--- src/rtl/gigatron_cpu.sv ---
// Gigatron-style 8-bit TTL CPU core.
// Runs a two-phase sequencer with one instruction every two clocks. There is
// no pipeline stall: the instruction after a jump (the delay slot) always
// executes.
//
// state   | meaning
// --------|-----------------------------------------------------------------
// ST_ADDR | RAM address driven from IR/D/X/Y, PC advances, no reg writes
// ST_EXEC | ROM/RAM data valid, registers and RAM written, next IR latched
module gigatron_cpu #(
  parameter int ROM_AW = 16,
  parameter int RAM_AW = 15,
  parameter logic [ROM_AW-1:0] RESET_PC = '0
) (
  input  logic              i_Clk,
  input  logic              i_Reset,
  output logic [ROM_AW-1:0] o_Rom_Addr,
  input  logic [15:0]       i_Rom_Data,
  output logic [RAM_AW-1:0] o_Ram_Addr,
  output logic              o_Ram_Wr,
  output logic [7:0]        o_Ram_Wr_Data,
  input  logic [7:0]        i_Ram_Rd_Data,
  input  logic [7:0]        i_In,
  output logic [7:0]        o_Out,
  output logic [7:0]        o_Xout,
  output logic [7:0]        o_AC,
  output logic              o_Retire
);

  typedef enum logic {ST_ADDR, ST_EXEC} state_t;

  state_t            state_q;
  logic [ROM_AW-1:0] pc_q;
  logic [7:0]        ir_q;
  logic [7:0]        d_q;
  logic [7:0]        ac_q;
  logic [7:0]        x_q;
  logic [7:0]        y_q;
  logic [7:0]        out_q;
  logic [7:0]        xout_q;

  logic [2:0]        op;
  logic [2:0]        mode;
  logic [1:0]        bus_sel;
  logic [7:0]        bus;
  logic [7:0]        alu;
  logic [7:0]        ram_hi;
  logic [7:0]        ram_lo;
  logic              taken;
  logic [7:0]        slot_page;
  logic [7:0]        jump_hi;
  logic [ROM_AW-1:0] jump_pc;
  logic              is_exec;

  assign op      = ir_q[7:5];
  assign mode    = ir_q[4:2];
  assign bus_sel = ir_q[1:0];
  assign is_exec = (state_q == ST_EXEC);

  // Data address: jumps read [D]; everything else decodes the mode field.
  always_comb begin
    ram_hi = 8'h00;
    ram_lo = d_q;
    if (op != 3'd7) begin
      case (mode)
        3'd1:         begin ram_hi = 8'h00; ram_lo = x_q; end
        3'd2:         begin ram_hi = y_q;   ram_lo = d_q; end
        3'd3, 3'd7:   begin ram_hi = y_q;   ram_lo = x_q; end
        default:      begin ram_hi = 8'h00; ram_lo = d_q; end
      endcase
    end
  end

  // Bus source mux.
  always_comb begin
    case (bus_sel)
      2'd0:    bus = d_q;
      2'd1:    bus = i_Ram_Rd_Data;
      2'd2:    bus = ac_q;
      default: bus = i_In;
    endcase
  end

  // ALU: plain 8-bit modulo arithmetic, no flags.
  always_comb begin
    case (op)
      3'd1:    alu = ac_q & bus;
      3'd2:    alu = ac_q | bus;
      3'd3:    alu = ac_q ^ bus;
      3'd4:    alu = ac_q + bus;
      3'd5:    alu = ac_q - bus;
      default: alu = bus;
    endcase
  end

  // Branch condition on AC treated as signed; mode 0 is the unconditional far jump.
  always_comb begin
    case (mode)
      3'd1:    taken = !ac_q[7] && (ac_q != 8'h00);
      3'd2:    taken = ac_q[7];
      3'd3:    taken = (ac_q != 8'h00);
      3'd4:    taken = (ac_q == 8'h00);
      3'd5:    taken = !ac_q[7];
      3'd6:    taken = ac_q[7] || (ac_q == 8'h00);
      default: taken = 1'b1;
    endcase
  end

  // During EXEC the PC already points two past the branch, so the delay-slot
  // address (branch+1) is PC-1; near branches stay in that page.
  assign slot_page = 8'(16'(pc_q - ROM_AW'(1)) >> 8);
  assign jump_hi   = (mode == 3'd0) ? y_q : slot_page;
  assign jump_pc   = ROM_AW'({jump_hi, bus});

  // Sequencer and architectural register updates.
  always_ff @(posedge i_Clk) begin
    if (i_Reset) begin
      state_q <= ST_ADDR;
      pc_q    <= RESET_PC;
      ir_q    <= 8'h02;
      d_q     <= 8'h00;
      ac_q    <= 8'h00;
      x_q     <= 8'h00;
      y_q     <= 8'h00;
      out_q   <= 8'h00;
      xout_q  <= 8'h00;
    end else begin
      case (state_q)
        ST_ADDR: begin
          pc_q    <= pc_q + ROM_AW'(1);
          state_q <= ST_EXEC;
        end
        default: begin
          state_q <= ST_ADDR;
          ir_q    <= i_Rom_Data[15:8];
          d_q     <= i_Rom_Data[7:0];
          if (op <= 3'd5) begin
            case (mode)
              3'd4:       x_q   <= alu;
              3'd5:       y_q   <= alu;
              3'd6, 3'd7: out_q <= alu;
              default:    ac_q  <= alu;
            endcase
            if (mode == 3'd7) x_q <= x_q + 8'd1;
            if ((mode >= 3'd6) && alu[6] && !out_q[6]) xout_q <= ac_q;
          end else if (op == 3'd6) begin
            if (mode == 3'd4) x_q <= bus;
            if (mode == 3'd5) y_q <= bus;
            if (mode == 3'd7) x_q <= x_q + 8'd1;
          end else begin
            if (taken) pc_q <= jump_pc;
          end
        end
      endcase
    end
  end

  assign o_Rom_Addr    = pc_q;
  assign o_Ram_Addr    = RAM_AW'({ram_hi, ram_lo});
  // Reset is sampled on the edge, so the strobe is gated to keep a store
  // caught by reset from writing.
  assign o_Ram_Wr      = is_exec && (op == 3'd6) && (bus_sel != 2'd1) && !i_Reset;
  assign o_Ram_Wr_Data = bus;
  assign o_Out         = out_q;
  assign o_Xout        = xout_q;
  assign o_AC          = ac_q;
  assign o_Retire      = is_exec;

endmodule

--- config.mk ---
export PLATFORM = asap7
export DESIGN_NAME = gigatron_cpu
export DESIGN_NICKNAME = d
export VERILOG_FILES = /design/src/rtl/gigatron_cpu.sv
export SDC_FILE = /design/constraint.sdc
export NUM_CORES = 1
export LEC_CHECK = 0
export ABC_AREA = 1
export BUFFER_PORTS_ARGS = -buffer_cell BUFx4_ASAP7_75t_R
export CORE_MARGIN = 1
export CORE_UTILIZATION = 54
export CORNER = WC
export CTS_BUF_LIST = BUFx2_ASAP7_75t_R
export DETAILED_ROUTE_END_ITERATION = 6
export GPL_TIMING_DRIVEN = 1
export PLACE_DENSITY_LB_ADDON = 0.25
export SYNTH_ARGS = -nofsm -noshare
export SYNTH_HDL_FRONTEND = slang
export SYNTH_SLANG_ARGS = --single-unit
--- constraint.sdc ---
# times in ps, capacitances in fF
create_clock -name i_Clk -period 803 [get_ports i_Clk]
set_clock_uncertainty 20 [all_clocks]
set_input_delay 0 -clock i_Clk [delete_from_list [all_inputs] [get_ports i_Clk]]
set_output_delay 0 -clock i_Clk [all_outputs]
set_load 2 [all_outputs]
Yosys cells after proc, flatten, opt, wreduce, memory -nomap -nowiden
Index checks and enable logic that the tools add are counted.
Cells by class
  add/subtract/negate cells: 5
  $lt $le $gt $ge: 2
  equality and inequality tests: 20
  mux-type cells: 23
  bitwise gates (word level): 4
  reductions and logical operators: 26
Operators with widths (count)
  2-to-1 mux 8 bit: 13
  2-to-1 mux 16 bit: 4
  case mux 8 bit (5 select lines): 1
  case mux 8 bit (3 select lines): 1
  equality test 3 bit (second input constant): 7
  AND reduction 3 bit: 6
  adder 16 x 1 -> 16 bit (second input constant): 1
  subtractor 16 x 1 -> 16 bit (second input constant): 1
  2-to-1 mux 7 bit: 2
  equality test 3 x 2 -> 1 bit (second input constant): 4
  adder 8 x 1 -> 8 bit (second input constant): 1
  adder 8 bit: 1
  AND 8 bit: 1
  logical NOT 8 bit: 1
  OR 8 bit: 1
  nonzero test 8 bit: 1
  subtractor 8 bit: 1
  bitwise XOR 8 bit: 1
  equality test 3 x 1 -> 1 bit (second input constant): 2
  logical AND 1 bit: 6
  case mux 1 bit (6 select lines): 1
  OR reduction 3 bit: 2
  inequality test 2 x 1 -> 1 bit (second input constant): 2
  inequality test 2 bit (second input constant): 2
  14 further kinds: 17
Storage, ports and cells
  register bits: 73
  word-level logic and storage cells: 89

Depth between registers and ports, before layout
Gate-level depths: netlist of run 1.
  depth in word-level cells: 7
  gate-level depth with buffers: 20
  mapped depth without buffers: 19

Least setup slack after synthesis of run 1
No wires, ideal clock.
  path kind: flip-flop to flip-flop
  start: register ir_q[0]
  end: register x_q[3]
  arrival: 783.3 ps
  required time: 774.5 ps
  setup slack: -8.7 ps
  cell stages (with the launch flop): 18
  path buffers: 3
  period minus slack after synthesis: 811.7 ps
  cells stage by stage: DFFHQNx1 > BUFx6f > BUFx12f > NAND2x2 > NOR2x1 > NOR2x1 > NAND2x2 > XOR2x2 > FAx1 > FAx1 > FAx1 > INVx1 > AND3x1 > OR5x1 > AND2x2 > OR3x1 > OA211x2 > BUFx2
Between the ends
  cells in the longest elaborated chain, start to end: 7
  elaborated cells between the ends (all ways): 16
  classes of those cells: add/sub: 2; eq/ne: 2; mux: 8; bitwise: 3; reduce/logical: 1
Ends and longest elaborated chain
  start: declaration: line 34  | logic [7:0] ir_q;
  start signal: assignment: line 135  | ir_q <= i_Rom_Data[15:8];
  equality test 2 bit (tied with other cells): line 76  | case (bus_sel)
  case mux 8 bit (3 select lines) *: line 76
  net o_Ram_Wr_Data[1]: line 21  | output logic [7:0] o_Ram_Wr_Data,
  subtractor 8 bit or adder 8 bit (tied branches): line 91, 90
  case mux 8 bit (5 select lines) *: line 86  | case (op)
  2-to-1 mux 8 bit *: line 138  | case (mode)
  2-to-1 mux 8 bit *: line 144  | if (mode == 3'd7) x_q <= x_q + 8'd1;
  2-to-1 mux 8 bit *: line 137  | if (op <= 3'd5) begin
  end signal: assignment: line 139  | 3'd4: x_q <= alu;
  end signal: assignment: line 144
  end signal: assignment: line 147  | if (mode == 3'd4) x_q <= bus;
  end: declaration: line 37  | logic [7:0] x_q;
The timed path passes the listed nets; every way through them passes the cells marked *. The select of a mux whose other input is x is not followed.
A chain may end at the register's enable or synchronous reset.

Worst setup path in the final report of run 1
  start: register ir_q[1]
  end: register xout_q[6] (netlist: o_Xout[6])
Between the ends
  cells in the longest elaborated chain, start to end: 7
  elaborated cells between the ends (all ways): 13
  classes of those cells: add/sub: 2; eq/ne: 2; mux: 2; bitwise: 3; reduce/logical: 4
Ends and longest elaborated chain
  equality test 2 bit (tied with other cells): line 76
  case mux 8 bit (3 select lines) *: line 76
  subtractor 8 bit (tied with other cells): line 91  | 3'd5: alu = ac_q - bus;
  case mux 8 bit (5 select lines) *: line 86
  logical AND 1 bit * (2 in series): line 145  | if ((mode >= 3'd6) && alu[6] && !out_q[6]) xout_q <= ac_q;
  AND reduction 3 bit (no line) *
  end signal: assignment: line 145
  end: declaration: line 40  | logic [7:0] xout_q;
Mark *: on every way between the ends. The rest lies on a longest branch, timed or not.

==> impl_metrics.env, run 1 <==
export IMPL_final_cell_mix="109 x BUFx2, 98 x BUFx4, 96 x INVx1"
export IMPL_status="finished clean"
export IMPL_clkLatencyLatePin_ps=105
export IMPL_vias=6987
export IMPL_crit_fanout=11
export IMPL_setup_slack_ps=13.5
export IMPL_combPwrFrac=0.463
export IMPL_yosys_warnings=1
export IMPL_mostFrequentLayoutCell="BUFx2"
export IMPL_htree_levels=3
export IMPL_clockPowerShare=0.171
export IMPL_switchingPower_mw=0.103
export IMPL_fp_coreArea_um2=149
export IMPL_ys_ff_latch=73
export IMPL_wl_per_cell_um=2.04
export IMPL_reg2regPathDepth=19
export IMPL_power_density_nw_per_um2=2600
export IMPL_worstPathArrival_ps=845
export IMPL_cts_buffers=9
export IMPL_r2r_start="ir_q[1]"
export IMPL_synthDistinctLibCells=39
export IMPL_period_needed_ps=790
export IMPL_grt_pass1_vias=6449
export IMPL_crit_chain="BUFx6f > BUFx6f > NAND2x2 > NOR2x1 > NOR2x1 > NAND2x2 > XOR2x2 > FAx1 > FAx1 > FAx1 > INVx1 > NAND2x1 > AOI21x1 > AOI21x1 > OAI21x1 > AOI21x1 > BUFx3 > NAND3x1 > AOI21x1"
export IMPL_io_pins=99
export IMPL_grt_pass1_wl_um=3190
export IMPL_m2_length_um=714
export IMPL_hold_viol=0
export IMPL_relSlewSlack=0.318
export IMPL_n_antenna_cell=0
export IMPL_worstPathRequired_ps=859
export IMPL_fp_dieArea_um2=205
export IMPL_postLayoutCoreUtil=0.681
export IMPL_die_w_um=14.3
export IMPL_maxCapViolations=0
export IMPL_cts_buffer_depth=2
export IMPL_tightest_slew_ps=218
export IMPL_fin_area_um2=101
export IMPL_peakVddDrop_mv=0.972
export IMPL_p_int_mw=0.159
export IMPL_p_sw_frac=0.391
export IMPL_clock_sinks=73
export IMPL_route_detailed_drc=0
export IMPL_netlist_area_um2=82.1
export IMPL_path_delay_family="adder cells"
export IMPL_syn_inst=704
export IMPL_cp_slowest_cell="DFFHQNx1"
export IMPL_initial_core_util=0.551
export IMPL_hold_path_endpoint="ir_q[1]"
export IMPL_cts_tree="built"
export IMPL_r2r_setup_slack_ps=13
export IMPL_dp_hpwl_um=1530
export IMPL_grt_max_degree=32
export IMPL_gr_usage_all_layers=0.119
export IMPL_place_congestion=0.593
export IMPL_clockRootBuffer="BUFx2"
export IMPL_path_common_cell="AOI21x1"
export IMPL_nNetsFinal=925
export IMPL_power_mw=0.264
export IMPL_fin_hold_ws_ps=6.87
export IMPL_viasPerCell=7.11
export IMPL_layout_drive_gt1_share=0.411
export IMPL_holdPathStages=7
export IMPL_avgSynthCellArea_um2=0.117
export IMPL_synth_flop_cell="DFFHQNx1"
export IMPL_slowest_delay_ps=92
export IMPL_hold_start="i_Rom_Data[9]"
export IMPL_clock_fmax_mhz=1270
export IMPL_grt_overflow_total=0
export IMPL_dp_cells=883
export IMPL_seqPwrFrac=0.366
export IMPL_rows=45
export IMPL_critPathKind="flop to flop"
export IMPL_die_h_um=14.3
export IMPL_dpl_cell_area_um2=93.7
export IMPL_setup_viol=0
export IMPL_layout_cells_non_filler=983
export IMPL_yosysSeqAreaShare=0.259
export IMPL_worstHoldPathType="primary input to flop"
export IMPL_area_growth_pct=23.5
export IMPL_p_leak_nw=1390
export IMPL_rsz0062_at_grt="yes"
export IMPL_path_clk_slew_ps=63
export IMPL_dr_wl_m4_um=205
export IMPL_crit_buf_inv=4
export IMPL_finalSetupTns_ps=0
export IMPL_ys_async_sr_fraction=0
export IMPL_setup_worst_path_start_class="flop"
export IMPL_drtAntennaViolNets=0
export IMPL_post_place_ws_ps=-3.87
export IMPL_syn_nets=741
export IMPL_cp_end_kind="flop"
export IMPL_fin_crit_sh=0.983
export IMPL_timing_rr_end="o_Xout[6]"
export IMPL_fillCellCount=760
export IMPL_final_max_slew_viol_count=0
export IMPL_drt_iter0_drc=75
export IMPL_wl_um=2000
export IMPL_dr_pass1_iters=4
export IMPL_portBuffers=98
export IMPL_wl_m3_um=1030
## worst register-to-register path, stage by stage, from the launching register on
cell and delay (ps):
DFFHQNx1 92, BUFx6f 41, BUFx6f 32, NAND2x2 20, NOR2x1 22, NOR2x1 34, NAND2x2 20, XOR2x2 45
FAx1 47, FAx1 66, FAx1 51, INVx1 30, NAND2x1 26, AOI21x1 23, AOI21x1 26, OAI21x1 23
AOI21x1 53, BUFx3 52, NAND3x1 16, AOI21x1 19
## cell families after synthesis
family | share of synthesized area
flops | 0.259
compound gates | 0.310
xor+xnor | 0.0332
fa+ha+maj | 0.00746
buf+inv | 0.0992
simple gates | 0.291
## state kept, by name, summed over array words and instances (netlist names)
| name | cells |
|---|---|
| d_q | 8 |
| ir_q | 8 |
| o_AC | 8 |
| o_Out | 8 |
| o_Retire | 1 |
| o_Rom_Addr | 16 |
| o_Xout | 8 |
| x_q | 8 |
| y_q | 8 |
## final cells by class
| type | instances | area, µm² | share of cell area |
|---|---|---|---|
| multi-input combinational | 487 | 52.8 | 0.520 |
| sequential | 73 | 21.3 | 0.210 |
| timing repair buffer | 209 | 18.6 | 0.183 |
| inverter | 108 | 4.97 | 0.0490 |
| tap | 90 | 2.62 | 0.0259 |
| clock buffer | 9 | 0.656 | 0.00647 |
| clock inverter | 7 | 0.569 | 0.00560 |
## power by group through the flow
stage	clock, mW	combinational, mW	sequential [mW]
floorplan	0	0.0903	0.0988
global placement	0	0.112	0.100
detailed placement	0	0.113	0.100
CTS	0.0449	0.119	0.0964
global route	0.0478	0.127	0.0969
finish	0.0451	0.122	0.0965
## Yosys cell counts (all sizes together) (3+ instances only)
cell / instances / area share
AOI211: 5 / 0.011
NAND3: 25 / 0.050
XOR2: 16 / 0.031
AND3: 28 / 0.030
NOR3: 5 / 0.0098
AND2: 25 / 0.027
OA211: 11 / 0.016
OR3: 17 / 0.018
AOI22: 8 / 0.014
OAI21: 25 / 0.036
OA21: 63 / 0.078
NOR2: 75 / 0.081
NAND2: 54 / 0.064
AOI21: 45 / 0.064
DFFHQN: 73 / 0.26
INV: 108 / 0.060
FA: 3 / 0.0075
AND4: 3 / 0.0037
AOI221: 3 / 0.0075
AO21: 51 / 0.054
AO32: 3 / 0.0043
AO22: 15 / 0.024
BUF: 36 / 0.039
## worst max-delay path by stage
stage                        from        end  slack, ps  cells after the start
after floorplan           ir_q[0]     x_q[3]         -9                     17
final                     ir_q[1]  o_Xout[6]         13                     19
after global routing      ir_q[1]  o_Xout[6]        -15                     19
after detailed placement  ir_q[0]  o_Xout[3]         -4                     18
after CTS                 ir_q[1]  o_Xout[6]        0.6                     18
after global placement    ir_q[0]  o_Xout[6]          9                     18
## timing repair
action / 4_1_cts / 5_1_grt
pin swaps: 1 / 8
setup buffers: 2 / 14
resized for setup: 0 / 10
endpoints found under the setup margin: 15 / 18
hold buffers: 68 / 0
hold endpoints to repair: 44 / 0
## per-layer routing
layer / part of all wire / GRT usage
M2: 0.36 / 0.258
M3: 0.51 / 0.251
M4: 0.10 / 0.0379
M5: 0.026 / 0.0268
M6: 0 / 0
M7: 0 / 0
(Power assumes the default switching activity.)
==> inputs of run 2 (changes only) <==
BUFFER_PORTS_ARGS = not set   (was -buffer_cell BUFx4_ASAP7_75t_R)
CORE_UTILIZATION = 59   (was 54)
CTS_CLUSTER_SIZE = 16   (was not set)
DONT_BUFFER_PORTS = 1   (was not set)
==> run 2 against run 1 <==
Net effect:
- sequential share of layout area is 1.7 points higher
- sequential power is essentially flat
- total power fell by 3.7%
- fmax decreased by 0.27%
- core utilization increased by 0.54 points
- worst hold slack worse by 1.5 ps
- non-clock buffer count shrank 63
==> impl_metrics.env, run 2 (synthesis gave the netlist of run 1 again) <==
export IMPL_status="finished clean"
export IMPL_rows=43
export IMPL_fp_dieArea_um2=190
export IMPL_worstPathRequired_ps=862
export IMPL_io_pins=99
export IMPL_peakVddDrop_mv=1.14
export IMPL_worstPathArrival_ps=851
export IMPL_final_cell_mix="146 x BUFx2, 96 x INVx1, 73 x NOR2x1, 73 x DFFHQNx1, 63 x OA21x2"
export IMPL_clock_fmax_mhz=1260
export IMPL_drtAntennaViolNets=0
export IMPL_area_growth_pct=14.3
export IMPL_drt_iter0_drc=129
export IMPL_largest_register_ffs=16
export IMPL_tightest_slew_ps=214
export IMPL_dr_wl_m4_um=252
export IMPL_final_max_slew_viol_count=0
export IMPL_setup_viol=0
export IMPL_crit_buf_inv=5
export IMPL_wl_um=2100
export IMPL_relSlewSlack=0.332
export IMPL_cp_endpoint="x_q[7]"
export IMPL_r2r_start="ir_q[0]"
export IMPL_slowest_delay_ps=104
export IMPL_cp_slowest_cell="DFFHQNx1"
export IMPL_grt_pass1_vias=6216
export IMPL_r2r_setup_slack_ps=11
export IMPL_nNetsFinal=862
export IMPL_rsz0062_at_grt="yes"
export IMPL_worst_path_stages=21
export IMPL_fp_coreArea_um2=137
export IMPL_cts_tree="built"
export IMPL_vias=6964
export IMPL_fin_crit_sh=0.986
export IMPL_p_leak_nw=1160
export IMPL_initial_core_util=0.601
export IMPL_die_h_um=13.8
export IMPL_reg2regPathDepth=21
export IMPL_cts_buffers=9
export IMPL_route_detailed_drc=0
export IMPL_grt_max_degree=30
export IMPL_highest_layer="M5"
export IMPL_crit_start="ir_q[0]"
export IMPL_gr_usage_all_layers=0.131
export IMPL_path_common_cell="OAI21x1"
export IMPL_cp_end_kind="flop"
export IMPL_viasPerCell=7.61
export IMPL_fin_area_um2=93.9
export IMPL_worstHoldPathType="primary input to flop"
export IMPL_power_mw=0.254
export IMPL_setup_worst_path_start_class="flop"
export IMPL_cts_buffer_depth=2
export IMPL_m2_length_um=707
export IMPL_place_congestion=0.592
export IMPL_timing_rr_end="x_q[7]"
export IMPL_n_antenna_cell=0
export IMPL_mostFrequentLayoutCell="BUFx2"
export IMPL_clockRootBuffer="BUFx2"
export IMPL_grt_overflow_total=0
export IMPL_wl_per_cell_um=2.29
export IMPL_portBuffers=0
export IMPL_wl_m3_um=1050
export IMPL_power_density_nw_per_um2=2710
export IMPL_grt_pass1_wl_um=3180
export IMPL_dpl_cell_area_um2=83.8
export IMPL_clkLatencyLatePin_ps=105
export IMPL_path_delay_family="simple AND/OR/NAND/NOR gates"
export IMPL_dr_pass1_iters=6
export IMPL_crit_fanout=6
export IMPL_hold_viol=0
export IMPL_crit_chain="BUFx6f > BUFx2 > BUFx2 > AND2x4 > NAND2x2 > AND2x2 > NAND2x2 > XOR2x2 > FAx1 > BUFx2 > INVx1 > OAI21x1 > NAND2x1 > OAI21x1 > NAND2x1 > AND2x2 > OAI21x1 > NAND2x1 > AOI21x1 > OAI21x1 > AOI21x1"
export IMPL_path_clk_slew_ps=63
export IMPL_htree_levels=3
export IMPL_maxCapViolations=0
export IMPL_critPathKind="flop to flop"
export IMPL_die_w_um=13.8
export IMPL_dp_hpwl_um=1480
export IMPL_period_needed_ps=792
export IMPL_layout_drive_gt1_share=0.366
export IMPL_clock_sinks=73
-- run 2: repair_timing --
action / CTS / global route
setup buffers: 0 / 19
hold endpoints to repair: 55 / 0
setup endpoints to repair: 0 / 15
hold buffers: 97 / 0
-- run 2: worst min-delay path by stage --
stage	from	to	cells after the start
after global placement	i_Reset	o_Rom_Addr[5]	1
after global routing	i_Rom_Data[4]	d_q[4]	6
final	i_Rom_Data[11]	ir_q[3]	6
after detailed placement	i_Reset	o_Rom_Addr[2]	1
after CTS	i_Rom_Data[11]	ir_q[3]	6
after floorplan	i_Rom_Data[9]	ir_q[1]	2
-- run 2: per-stage QoR --
stage               setup TNS, ps  hold WS [ps]  cells  setup WS [ps]   util
floorplan                   -8.74         -13.0    704          -8.74      -
global placement                0         -24.2    784           28.3  0.614
detailed placement              0         -23.4    784           12.6  0.614
CTS                             0          1.79    896           2.26  0.675
global route                -44.7          2.60    915          -8.94  0.687
finish                          0          5.40    915           11.4  0.687
-- run 2: routing by layer --
layer	GRT usage	vias up
M1	-	2581
M2	0.283	3702
M3	0.269	596
M4	0.0456	85
M5	0.0380	0
M6	0	0
M7	0	-
-- run 2: area by class of cell --
cell class              count  area [µm²]
flip-flops and latches     73        21.3
well taps                  86        2.51
clock inverters             6       0.467
repair buffers            146        11.2
fillers                   655        42.8
multi-input cells         487        52.8
inverters                 108        4.97
clock buffers               9       0.656
-- run 2: where the power goes --
group | leakage, nW | internal [mW] | switching (mW) | total (mW)
registers | 193 | 0.0907 | 0.00564 | 0.0965
logic | 951 | 0.0485 | 0.0643 | 0.114
clock network | 15.6 | 0.0115 | 0.0322 | 0.0437
-- run 2: worst min-delay path, stage by stage --
cell    delay [ps]
BUFx2           23
BUFx2           27
BUFx2           27
AO22x1          30
BUFx2           27
BUFx2           27
